$ cat src/rtl/fetch_unit_if.sv
// ---------------------------------------------------------------------------
// fetch_unit_if
// Bundles the signals the fetch unit exchanges with its neighbours:
//   - next-instruction stage : pc_in, npc_in (to fetch), if_ready (from fetch)
//   - redirect               : flush (to fetch)
//   - instruction memory     : mem_req_valid/addr (from fetch), mem_req_ready,
//                              mem_resp_valid/data/err (to fetch)
//   - decode stage           : id_valid/inst/pc/npc/fault (from fetch),
//                              id_ready (to fetch)
// modport master : the fetch unit side.
// modport slave  : the environment side (next-PC stage, memory, decode).
//
// Handshake semantics: a request/entry transfers on a clock edge where both
// valid and ready are high. A producer holding valid keeps its payload stable
// until the transfer. The memory response has no ready: it is taken whenever
// valid is high. if_ready is the memory request handshake itself, so the PC
// pair advances exactly when the fetch of pc_in is accepted.
// ---------------------------------------------------------------------------
interface fetch_unit_if #(
  parameter int PC_SIZE   = 32,
  parameter int INST_SIZE = 32
);
  logic [PC_SIZE-1:0]   pc_in;
  logic [PC_SIZE-1:0]   npc_in;
  logic                 if_ready;
  logic                 flush;
  logic                 mem_req_valid;
  logic [PC_SIZE-1:0]   mem_req_addr;
  logic                 mem_req_ready;
  logic                 mem_resp_valid;
  logic [INST_SIZE-1:0] mem_resp_data;
  logic                 mem_resp_err;
  logic                 id_valid;
  logic [INST_SIZE-1:0] id_inst;
  logic [PC_SIZE-1:0]   id_pc;
  logic [PC_SIZE-1:0]   id_npc;
  logic                 id_fault;
  logic                 id_ready;

  modport master (
    input  pc_in, npc_in, flush, mem_req_ready, mem_resp_valid,
           mem_resp_data, mem_resp_err, id_ready,
    output if_ready, mem_req_valid, mem_req_addr, id_valid, id_inst,
           id_pc, id_npc, id_fault
  );

  modport slave (
    output pc_in, npc_in, flush, mem_req_ready, mem_resp_valid,
           mem_resp_data, mem_resp_err, id_ready,
    input  if_ready, mem_req_valid, mem_req_addr, id_valid, id_inst,
           id_pc, id_npc, id_fault
  );
endinterface

$ cat src/rtl/fetch_unit.sv
// ---------------------------------------------------------------------------
// fetch_unit
// Issues one instruction-memory read per PC from the next-instruction stage,
// and hands the fetched word with its PC/nPC to decode. At most one memory
// request is outstanding. A redirect (flush) squashes an in-flight or held
// fetch.
//
// Ports:
//   clk      : clock
//   reset    : asynchronous, active-high reset
//   bus      : fetch_unit_if.master (PC pair, memory request/response,
//              decode entry, flush)
//   state_o  : current FSM state, for debug/observation
//
// States:
//   IDLE : one cycle after reset, then REQ
//   REQ  : present pc_in to memory; on acceptance capture PC pair -> WAIT
//   WAIT : await response; deliver -> OUT, or squash -> REQ / DROP
//   DROP : flushed while waiting; swallow the response -> REQ
//   OUT  : hold decode entry until accepted or flushed -> REQ
// ---------------------------------------------------------------------------
module fetch_unit #(
  parameter int PC_SIZE   = 32,
  parameter int INST_SIZE = 32
) (
  input  logic         clk,
  input  logic         reset,
  fetch_unit_if.master bus,
  output logic [2:0]   state_o
);

  localparam logic [2:0] S_IDLE = 3'd0;
  localparam logic [2:0] S_REQ  = 3'd1;
  localparam logic [2:0] S_WAIT = 3'd2;
  localparam logic [2:0] S_OUT  = 3'd3;
  localparam logic [2:0] S_DROP = 3'd4;

  logic [2:0]           state_q,    state_d;
  logic [PC_SIZE-1:0]   pend_pc_q,  pend_pc_d;
  logic [PC_SIZE-1:0]   pend_npc_q, pend_npc_d;
  logic                 id_valid_q, id_valid_d;
  logic [INST_SIZE-1:0] id_inst_q,  id_inst_d;
  logic [PC_SIZE-1:0]   id_pc_q,    id_pc_d;
  logic [PC_SIZE-1:0]   id_npc_q,   id_npc_d;
  logic                 id_fault_q, id_fault_d;

  logic in_req;
  logic req_valid;
  logic req_fire;

  // A flush in REQ suppresses the request so the stale PC is never fetched;
  // the redirected PC is presented on the following cycle.
  assign in_req    = (state_q == S_REQ);
  assign req_valid = in_req && !bus.flush;
  assign req_fire  = req_valid && bus.mem_req_ready;

  assign bus.mem_req_valid = req_valid;
  assign bus.mem_req_addr  = in_req ? bus.pc_in : '0;
  assign bus.if_ready      = req_fire;

  assign bus.id_valid = id_valid_q;
  assign bus.id_inst  = id_inst_q;
  assign bus.id_pc    = id_pc_q;
  assign bus.id_npc   = id_npc_q;
  assign bus.id_fault = id_fault_q;

  assign state_o = state_q;

  always_comb begin
    state_d    = state_q;
    pend_pc_d  = pend_pc_q;
    pend_npc_d = pend_npc_q;
    id_valid_d = id_valid_q;
    id_inst_d  = id_inst_q;
    id_pc_d    = id_pc_q;
    id_npc_d   = id_npc_q;
    id_fault_d = id_fault_q;

    case (state_q)
      S_IDLE: begin
        state_d = S_REQ;
      end

      S_REQ: begin
        if (req_fire) begin
          pend_pc_d  = bus.pc_in;
          pend_npc_d = bus.npc_in;
          state_d    = S_WAIT;
        end
      end

      S_WAIT: begin
        if (bus.mem_resp_valid) begin
          if (bus.flush) begin
            state_d = S_REQ;
          end else begin
            // A faulting fetch delivers a zero word so garbage never
            // reaches decode.
            id_inst_d  = bus.mem_resp_err ? '0 : bus.mem_resp_data;
            id_fault_d = bus.mem_resp_err;
            id_pc_d    = pend_pc_q;
            id_npc_d   = pend_npc_q;
            id_valid_d = 1'b1;
            state_d    = S_OUT;
          end
        end else if (bus.flush) begin
          state_d = S_DROP;
        end
      end

      S_DROP: begin
        if (bus.mem_resp_valid) begin
          state_d = S_REQ;
        end
      end

      S_OUT: begin
        // Flush wins over id_ready: the entry is withdrawn either way.
        if (bus.flush || bus.id_ready) begin
          id_valid_d = 1'b0;
          state_d    = S_REQ;
        end
      end

      default: begin
        state_d = S_IDLE;
      end
    endcase
  end

  always_ff @(posedge clk or posedge reset) begin
    if (reset) begin
      state_q    <= S_IDLE;
      pend_pc_q  <= '0;
      pend_npc_q <= '0;
      id_valid_q <= 1'b0;
      id_inst_q  <= '0;
      id_pc_q    <= '0;
      id_npc_q   <= '0;
      id_fault_q <= 1'b0;
    end else begin
      state_q    <= state_d;
      pend_pc_q  <= pend_pc_d;
      pend_npc_q <= pend_npc_d;
      id_valid_q <= id_valid_d;
      id_inst_q  <= id_inst_d;
      id_pc_q    <= id_pc_d;
      id_npc_q   <= id_npc_d;
      id_fault_q <= id_fault_d;
    end
  end

endmodule

$ cat src/flat_wrapper.sv
// flat-port wrapper written by rule: the top's interface ports become plain ports
module fetch_unit_flat 
#(
  parameter int PC_SIZE   = 32,
  parameter int INST_SIZE = 32
)
  (clk, reset, state_o, bus_pc_in, bus_npc_in, bus_flush, bus_mem_req_ready, bus_mem_resp_valid, bus_mem_resp_data, bus_mem_resp_err, bus_id_ready, bus_if_ready, bus_mem_req_valid, bus_mem_req_addr, bus_id_valid, bus_id_inst, bus_id_pc, bus_id_npc, bus_id_fault);
  fetch_unit_if #(.PC_SIZE(PC_SIZE), .INST_SIZE(INST_SIZE)) bus_i ();
  input  logic clk;
  input  logic reset;
  output logic [2:0] state_o;
  input wire logic [$bits(bus_i.pc_in)-1:0] bus_pc_in;
  input wire logic [$bits(bus_i.npc_in)-1:0] bus_npc_in;
  input wire logic [$bits(bus_i.flush)-1:0] bus_flush;
  input wire logic [$bits(bus_i.mem_req_ready)-1:0] bus_mem_req_ready;
  input wire logic [$bits(bus_i.mem_resp_valid)-1:0] bus_mem_resp_valid;
  input wire logic [$bits(bus_i.mem_resp_data)-1:0] bus_mem_resp_data;
  input wire logic [$bits(bus_i.mem_resp_err)-1:0] bus_mem_resp_err;
  input wire logic [$bits(bus_i.id_ready)-1:0] bus_id_ready;
  output wire logic [$bits(bus_i.if_ready)-1:0] bus_if_ready;
  output wire logic [$bits(bus_i.mem_req_valid)-1:0] bus_mem_req_valid;
  output wire logic [$bits(bus_i.mem_req_addr)-1:0] bus_mem_req_addr;
  output wire logic [$bits(bus_i.id_valid)-1:0] bus_id_valid;
  output wire logic [$bits(bus_i.id_inst)-1:0] bus_id_inst;
  output wire logic [$bits(bus_i.id_pc)-1:0] bus_id_pc;
  output wire logic [$bits(bus_i.id_npc)-1:0] bus_id_npc;
  output wire logic [$bits(bus_i.id_fault)-1:0] bus_id_fault;
  assign bus_i.pc_in = bus_pc_in;
  assign bus_i.npc_in = bus_npc_in;
  assign bus_i.flush = bus_flush;
  assign bus_i.mem_req_ready = bus_mem_req_ready;
  assign bus_i.mem_resp_valid = bus_mem_resp_valid;
  assign bus_i.mem_resp_data = bus_mem_resp_data;
  assign bus_i.mem_resp_err = bus_mem_resp_err;
  assign bus_i.id_ready = bus_id_ready;
  assign bus_if_ready = bus_i.if_ready;
  assign bus_mem_req_valid = bus_i.mem_req_valid;
  assign bus_mem_req_addr = bus_i.mem_req_addr;
  assign bus_id_valid = bus_i.id_valid;
  assign bus_id_inst = bus_i.id_inst;
  assign bus_id_pc = bus_i.id_pc;
  assign bus_id_npc = bus_i.id_npc;
  assign bus_id_fault = bus_i.id_fault;
  fetch_unit #(.PC_SIZE(PC_SIZE), .INST_SIZE(INST_SIZE)) u_core (.clk(clk), .reset(reset), .bus(bus_i), .state_o(state_o));
endmodule
$ cat config.mk
export PLATFORM = ihp-sg13g2
export DESIGN_NAME = fetch_unit_flat
export DESIGN_NICKNAME = d
export VERILOG_FILES = /design/src/rtl/fetch_unit_if.sv /design/src/rtl/fetch_unit.sv /design/src/flat_wrapper.sv
export SDC_FILE = /design/constraint.sdc
export NUM_CORES = 1
export LEC_CHECK = 0
export BUFFER_PORTS_ARGS = -buffer_cell sg13g2_buf_4
export CAP_MARGIN = 10
export CORE_ASPECT_RATIO = 1.4
export CORE_MARGIN = 30
export CORE_UTILIZATION = 50
export CTS_CLUSTER_DIAMETER = 40
export DETAILED_ROUTE_END_ITERATION = 8
export GPL_ROUTABILITY_DRIVEN = 0
export PLACE_DENSITY_LB_ADDON = 0.05
export SYNTH_ARGS = -nofsm -noshare
export SYNTH_HDL_FRONTEND = slang
export SYNTH_SLANG_ARGS = --single-unit
$ cat constraint.sdc
create_clock -name clk -period 3.7 [get_ports clk]
set_clock_uncertainty 0.05 [all_clocks]
set_input_delay 0.185 -clock clk [delete_from_list [all_inputs] [get_ports clk]]
set_output_delay 0.185 -clock clk [all_outputs]
set_load 0.05 [all_outputs]
==> results of run 1 <==
power by group through the flow:
stage | clock, mW | sequential [mW] | combinational (mW)
2_1_floorplan | 0 | 3.57 | 0.419
3_3_place_gp | 0 | 3.19 | 1.32
3_5_place_dp | 0 | 3.19 | 1.33
4_1_cts | 1.87 | 3.18 | 1.39
5_1_grt | 1.95 | 3.21 | 1.45
6_report | 1.86 | 3.17 | 1.37
path summary, 6_finish.rpt:
kind | startpoint | endpoint | slack, ns | cells after the start
worst max-delay path | u_core.state_o[0] | bus_mem_req_addr[9] | 1.67 | 7
worst min-delay path | bus_mem_resp_data[11] | u_core.bus.id_inst[11] | 0.03 | 3
worst max register to register | u_core.state_o[0] | u_core.pend_npc_q[26] | 1.77 | 7
worst min register to register | u_core.pend_npc_q[0] | u_core.bus.id_npc[0] | 0.26 | 1
max in group asynchronous | reset | u_core.bus.id_pc[8] | 2.50 | 6
min in group asynchronous | reset | u_core.pend_npc_q[8] | 0.08 | 2
state kept, by name, indices dropped and copies added (netlist names):
name                 cells
u_core.bus.id_valid      1
u_core.bus.id_inst      32
u_core.bus.id_npc       32
u_core.bus.id_pc        32
u_core.pend_pc_q        32
u_core.bus.id_fault      1
u_core.state_o           3
u_core.pend_npc_q       32
kinds of logic after synthesis:
family,count (synthesis),synth area share (%)
compound gates,8,0.631
buf+inv,32,6.46
flops,165,63.9
mux,161,23.2
simple gates,80,5.80
layer usage:
metal	global-route usage [%]	share of wire [%]	vias up
Metal1	-	-	2458
Metal2	19.3	51	2158
Metal3	13.7	48	30
Metal4	0	0.33	0
Metal5	0	0	-
layout by cell type, fill, tap and decap left out, drive strengths merged, types with 2 or more instances in the layout:
master         n
mux2         161
dlygate4sd3   71
dfrbpq       165
a21oi          2
and3           2
nor2           3
inv            8
nor2b         37
o21ai          4
and2          34
buf          345
nand2b         2
cell type report:
| class | instances | area, um2 |
|---|---|---|
| clock buffer | 49 | 1500 |
| clock inverter | 5 | 27.2 |
| fill | 941 | 6400 |
| inverter | 3 | 16.3 |
| multi-input combinational | 249 | 3740 |
| sequential | 165 | 8080 |
| timing repair buffer | 367 | 5030 |
per-stage QoR:
step	std cells	total power [mW]	util, %	setup slack [ns]	hold slack (ns)
floorplan	446	3.99	-	0.451	0.193
global placement	713	4.51	63.4	1.87	0.253
detailed placement	713	4.53	63.4	1.75	0.255
CTS	837	6.44	74.1	1.64	0.00317
global route	838	6.61	74.2	1.49	0.00220
finish	838	6.40	74.2	1.67	0.0292
repair_timing:
action,CTS,global route
hold endpoints to repair,69,1
setup buffers,0,0
hold buffers,70,1
resized for setup,0,0
critical path: cells and delay by family, from the launching register on:
kind	cells	cell delay, ns
simple gates	3	0.48
flops	1	0.27
buf+inv	4	0.69
==> flow_summary.ini, run 1 <==
[status]
status = finished, violations left
violations = fanout limit

[critical_path]
crit_top_cell = buf_1
crit_chain = nor2b_2 -> and2_1 -> buf_1 -> buf_1 -> buf_1 -> and2_1 -> buf_4
required_ns = 3.46
crit_fanout = 8
arrival_ns = 1.79
start_kind = flop
max_stage_delay_ns = 0.27
cpMaxStageDelayCell = dfrbpq_1
setup.worst_path.end_class = output pin
crit_type = flop to output pin

[run]
max-cap-violations = 0

[synth]
synth_top_area_cell = dfrbpq_1
synth_cell_types = 22
ys_seq_area_share_pct = 63.9
synth_nets = 549
netlist_top_cells_count = dfrbpq_1 (165), mux2_1 (156), nor2b_1 (36)
yosysMostFrequentCell = dfrbpq_1
synthFlopType = dfrbpq_1
synth_cells = 446
synth_area_um2 = 12600
avgSynthCellArea_um2 = 28.3
synth-seq-cells = 165
yosys_warnings = 1
synthTopCellsByArea = dfrbpq_1 (64%), mux2_1 (22%), buf_16 (3.9%), nor2b_1 (2.6%), and2_1 (2.4%)
netlist.area_leader.share_pct = 63.9

[detailed_routing]
ant_nets = 0
wl_per_cell_um = 34.5
route.metal3.wl_um = 14000
drtIter0Drc = 210
wl_metal2_um = 14800
dr.pass1.iters = 4
totalWireLength_um = 28900
dr_wl_metal4_um = 95
vias = 4646
vias_per_cell = 5.54
drcViolationCount = 0

[die]
placementRows = 49
ios = 238
die_area_um2 = 48200
die_h_um = 248
initial_core_util_pct = 51.0
core-area_um2 = 24800
taps = 0
die_w_um = 194

[global_route]
grt_pass1_wl_um = 42500
grt_max_degree = 17
grt_overflow_total = 0
grt_usage_pct = 8.12
grt_pass1_vias = 5360
grt_antenna_before_repair = 0

[power]
powerDensity_nw_per_um2 = 348
internal_power_mw = 4.91
swShare_pct = 23.3
switching_power_mw = 1.49
irDropWorstVdd_mv = 3.40
p_clk_share_pct = 29.0
p_leak_nw = 610
sequentialPowerShare_pct = 49.5
power_frac_comb_pct = 21.4

[clock_network]
clk_pin_slew_ns = 0.03
clock_latency_ns = 0.37
clockBufferDepth = 3
cts.sinks = 165
cts_tree = built
cts-root-buf = buf_8
cts-buffers-inserted = 49
htreeDepth = 5

[final_layout]
final_area_um2 = 18400
antenna_cells = 0
area_growth_pct = 45.6
fin_nets = 938
layout-drive-gt1-share_pct = 35.3

[sta]
finalSetupViolCount = 0
drv_fanout = 1
period_minus_slack_ns = 2.03
fmax_ghz = 0.493
post-route-period-util_pct = 54.8
rsz0062_at_grt = false
tightest_slew_ns = 0.250
relSlewSlack_pct = 90.0
fin_setup_tns_ns = 0
hold_violations = 0
slew_viol_final = 0

[min_path]
min_path_type = input port to flop

[placement]
post-dp-hpwl_um = 22600
place_area_um2 = 15700
io_buffer_count = 237
(Power assumes the default switching activity.)
==> inputs of run 2 (changes only) <==
CORE_UTILIZATION = 47   (was 50)
clock period = 1.75 ns   (was 3.7 ns; I/O delays follow)
==> run 2 against run 1 <==
  * Hold slack gained 0.020 ns
  * Sequential share of layout area decreased by 1.5 points
  * Non-clock buffer count grew 44
  * Critical path depth is 2 lower
  * Worst setup slack worse by 1.5 ns
  * Global-route usage increased by 0.13 points
  * The flow still finishes with violations (fanout limit)
  * Via count is 6.2% higher
  * Final cell count grew 5.3%
  * Sequential power rose by 110%
  * Highest routed layer unchanged
==> flow_summary.ini, run 2 (synthesis gave the netlist of run 1 again) <==
[status]
status = finished, violations left
violations = fanout limit

[sta]
tightest_slew_ns = 0.246
whs_ns = 0.0496
drv_fanout = 1
finalSetupViolCount = 0
fmax_ghz = 0.625
fin_setup_tns_ns = 0
post-route-period-util_pct = 91.5
slew_viol_final = 0
hold_violations = 0
relSlewSlack_pct = 90.2
period_minus_slack_ns = 1.60
rsz0062_at_grt = false
setup_ws_ns = 0.150

[final_layout]
final_area_um2 = 19000
mostFrequentLayoutCells = buf_4 (237), dfrbpq_1 (165), mux2_1 (156)
area_growth_pct = 50.6
fin_util_pct = 71.5
layout-drive-gt1-share_pct = 34.1
fin_nets = 982
num-fill-cells = 1038
antenna_cells = 0
final_common_cell = buf_4
finalNonFillerCells = 882

[detailed_routing]
wl_metal2_um = 15800
vias_per_cell = 5.60
dr_wl_metal4_um = 327
drcViolationCount = 0
totalWireLength_um = 31000
drtIter0Drc = 225
wl_per_cell_um = 35.1
vias = 4935
dr.pass1.iters = 4
ant_nets = 0
route.metal3.wl_um = 14800

[critical_path]
start_kind = flop
crit_type = flop to output pin
worst-path-buf-inv = 2
timing.rr.end = u_core.pend_npc_q[20]
ff2ff_setup_slack_ns = 0.39
crit_path_end = bus_mem_req_addr[15]
setup.worst_path.end_class = output pin
crit_fanout = 8
regToRegStartpoint = u_core.state_o[0]
ff2ff_path_depth = 5
required_ns = 1.61
crit_chain = nor2b_2 -> and2_2 -> buf_1 -> and2_1 -> buf_4
crit_cells = 5
arrival_ns = 1.46
path_delay_family = simple AND/OR/NAND/NOR gates
cpMaxStageDelayCell = dfrbpq_1
startpoint = u_core.state_o[0]
max_stage_delay_ns = 0.26

[die]
placementRows = 51
ios = 238
initial_core_util_pct = 47.4
die_h_um = 254
die_w_um = 199
die_area_um2 = 50500
taps = 0
core-area_um2 = 26600

[power]
powerDensity_nw_per_um2 = 714
p_leak_nw = 699
irDropWorstVdd_mv = 7.15
power_mw = 13.6

[global_route]
grt_pass1_vias = 5718
grt_overflow_total = 0
grt_antenna_before_repair = 0
grt_usage_pct = 8.25
grt_pass1_wl_um = 45700
grt_max_degree = 17

[run]
max-cap-violations = 0

[placement]
place_area_um2 = 15800
pre_cts_ws_ns = 0.388
post-dp-hpwl_um = 23400
place_inst = 725
io_buffer_count = 237

[clock_network]
clockBufferDepth = 3
cts-buffers-inserted = 49
htreeDepth = 5
cts_tree = built
cts-root-buf = buf_8
cts.sinks = 165
clk_pin_slew_ns = 0.03
clock_latency_ns = 0.37

[min_path]
min_path_type = input port to async pin
## run 2: cell types whose count changed in the layout (fill, tap and decap cells not counted), sizes merged
cell / before / now
dlygate4sd3: 71 / 103
buf: 345 / 357
## run 2: worst min-delay path by stage
stage,startpoint,to,slack (ns)
3_5_place_dp,bus_mem_resp_valid,u_core.state_o[2],0.19
5_1_grt,reset,u_core.bus.id_npc[17],0.05
3_3_place_gp,bus_mem_resp_valid,u_core.state_o[2],0.19
4_1_cts,reset,u_core.bus.id_npc[17],0.04
6_report,reset,u_core.bus.id_npc[17],0.05
2_1_floorplan,bus_mem_resp_valid,u_core.state_o[2],0.1
## run 2: cell type report
class                           instances  area [um2]  area share (%)
Clock buffer                           49        1500            7.90
Inverter                                3        21.8           0.114
Clock inverter                          5        27.2           0.143
Timing Repair Buffer                  411        5660            29.7
Sequential cell                       165        8080            42.4
Multi-Input combinational cell        249        3740            19.7
## run 2: timing repair
action / in CTS / in global routing
hold endpoints to repair: 100 / 0
setup buffers: 0 / 0
endpoints found under the setup margin: 0 / 9
hold buffers: 103 / 0
resized for setup: 0 / 1
## run 2: power by group
group / switching (mW) / internal [mW]
clock: 1.21 / 2.72
sequential: 0.360 / 6.35
combinational: 1.61 / 1.35
total: 3.18 / 10.4
## run 2: worst reg2reg max path, stage by stage, from the launching register on
cell      delay, ns
dfrbpq_1       0.26
nor2b_2        0.17
and3_1         0.15
buf_2          0.14
buf_1          0.25
mux2_1         0.22
## run 2: layer usage
layer | vias up | share of wire, % | GRT usage (%)
Metal1 | 2549 | - | -
Metal2 | 2348 | 51 | 19.5
Metal3 | 38 | 48 | 14.0
Metal4 | 0 | 1.1 | 0
Metal5 | - | 0 | 0
==> inputs of run 3 (changes only) <==
CELL_PAD_IN_SITES_DETAIL_PLACEMENT = 0   (was not set)
CELL_PAD_IN_SITES_GLOBAL_PLACEMENT = 1   (was not set)
CORE_UTILIZATION = 39   (was 47)
==> run 3 against run 2 <==
  * The flow still finishes with violations (fanout limit)
  * Via count is 2.5% lower
  * Critical path depth stayed put
  * Hold slack better by 0.20 ns
  * Highest routed layer unchanged
==> flow_summary.ini, run 3 (synthesis gave the netlist of run 1 again) <==
[final_layout]
seq_area_um2 = 8080
area_growth_pct = 51.2
multiInputGateArea_um2 = 3740
fin_nets = 983
final_area_um2 = 19100
num-fill-cells = 1530
finalNonFillerCells = 883
mostFrequentLayoutCells = buf_4 (237), dfrbpq_1 (165), mux2_1 (156)
final_common_cell = buf_4
layout-drive-gt1-share_pct = 34.7
antenna_cells = 0

[die]
ios = 238
placementRows = 56
initial_core_util_pct = 39.4
die_h_um = 273
core-area_um2 = 32100
die_area_um2 = 57900
die_w_um = 212
taps = 0

[power]
p_clk_share_pct = 29.1
switching_power_mw = 3.19
irDropWorstVdd_mv = 20.3
p_leak_nw = 1020
swShare_pct = 23.4
power_frac_comb_pct = 21.8
internal_power_mw = 10.4
powerDensity_nw_per_um2 = 713
sequentialPowerShare_pct = 49.2

[detailed_routing]
drtIter0Drc = 144
dr_wl_metal4_um = 131
totalWireLength_um = 30500
route.metal3.wl_um = 14100
vias_per_cell = 5.45
dr.pass1.iters = 4
vias = 4811
wl_per_cell_um = 34.5
drcViolationCount = 0
ant_nets = 0
wl_metal2_um = 16300

[global_route]
use_metal2_pct = 17.1
grt_pass1_vias = 5589
grt_overflow_total = 0
grt_antenna_before_repair = 0
grt_use_metal3_pct = 11.7
grt_use_metal4_pct = 0
grt_usage_pct = 7.07
grt_max_degree = 17
grt_pass1_wl_um = 44800
top_usage_layer = Metal2

[placement]
place_area_um2 = 15900
place_inst = 724
io_buffer_count = 237
post-dp-hpwl_um = 23900

[sta]
finalSetupViolCount = 0
tightest_slew_ns = 0.247
fin_setup_tns_ns = 0
period_minus_slack_ns = 1.63
relSlewSlack_pct = 90.1
hold_violations = 0
drv_fanout = 1
fmax_ghz = 0.615
rsz0062_at_grt = false
slew_viol_final = 0
post-route-period-util_pct = 92.9

[status]
violations = fanout limit
status = finished, violations left

[critical_path]
crit_type = flop to output pin
max_stage_delay_ns = 0.26
required_ns = 1.61
crit_fanout = 8
setup.worst_path.end_class = output pin
arrival_ns = 1.49
cpMaxStageDelayCell = dfrbpq_1
start_kind = flop
crit_chain = nor2b_2 -> and2_1 -> buf_1 -> nor2b_1 -> buf_4

[clock_network]
cts_setup_buffers = 0
cts-buffers-inserted = 49
clock_latency_ns = 0.37
cts.sinks = 165
clk_pin_slew_ns = 0.03
clockBufferDepth = 3
htreeDepth = 5
cts-root-buf = buf_8
cts_tree = built

[run]
max-cap-violations = 0

[min_path]
min_path_type = input port to flop
run 3: cell count changes in the layout (fill, tap and decap cells not counted), sizes merged:
cell	before	now
buf	357	356
dlygate4sd3	103	105
run 3: cell type report:
| cell class | count | share of cell area [%] |
|---|---|---|
| inverters | 3 | 0.114 |
| clock buffers | 49 | 7.87 |
| repair buffers | 412 | 30.0 |
| flip-flops and latches | 165 | 42.3 |
| clock inverters | 5 | 0.142 |
| multi-input cells | 249 | 19.6 |
run 3: power by group through the flow:
stage / Clock (mW) / Sequential, mW / Combinational (mW)
final: 3.96 / 6.70 / 2.97
after global routing: 4.18 / 6.79 / 3.12
after detailed placement: 0 / 6.75 / 2.85
after global placement: 0 / 6.73 / 2.83
after CTS: 4.02 / 6.72 / 3.01
after floorplan: 0 / 7.51 / 0.885
run 3: worst max-delay path, delay by kind of cell, from the launching register on:
| kind | cells | cell delay [ns] |
|---|---|---|
| flip-flops | 1 | 0.26 |
| AND/OR/NAND/NOR | 3 | 0.54 |
| buffers and inverters | 2 | 0.33 |
run 3: routing by layer:
layer	part of all wire, %	vias to the layer above
Metal5	0	-
Metal4	0.43	0
Metal3	46	23
Metal2	53	2244
Metal1	-	2544
run 3: worst paths after layout:
check                                       from                    end  slack, ns  cells past startpoint
hold reg to reg            u_core.pend_npc_q[24]  u_core.bus.id_npc[24]       0.26                      1
min in group asynchronous                  reset   u_core.bus.id_pc[13]       0.29                      3
hold / removal                    bus_npc_in[10]  u_core.pend_npc_q[10]       0.25                      3
max in group asynchronous                  reset   u_core.bus.id_pc[15]       0.80                      5
setup reg to reg               u_core.state_o[2]  u_core.bus.id_inst[8]       0.35                      6
setup / recovery               u_core.state_o[0]      bus_mem_req_valid       0.12                      5
run 3: through the flow:
| step | worst slack [ns] | util (%) | hold slack (ns) | power [mW] |
|---|---|---|---|---|
| 3_3_place_gp | 0.465 | 49.4 | 0.194 | 9.56 |
| 4_1_cts | 0.0631 | 59.5 | 0.220 | 13.8 |
| 3_5_place_dp | 0.324 | 49.4 | 0.189 | 9.60 |
| 6_report | 0.124 | 59.6 | 0.248 | 13.6 |
| 2_1_floorplan | 0.462 | - | 0.0956 | 8.39 |
| 5_1_grt | 0.00366 | 59.6 | 0.215 | 14.1 |
run 3: timing repair:
action,in CTS,in global routing
setup endpoints to repair,0,8
hold endpoints to repair,101,0
hold buffers,105,0
resized for setup,0,1
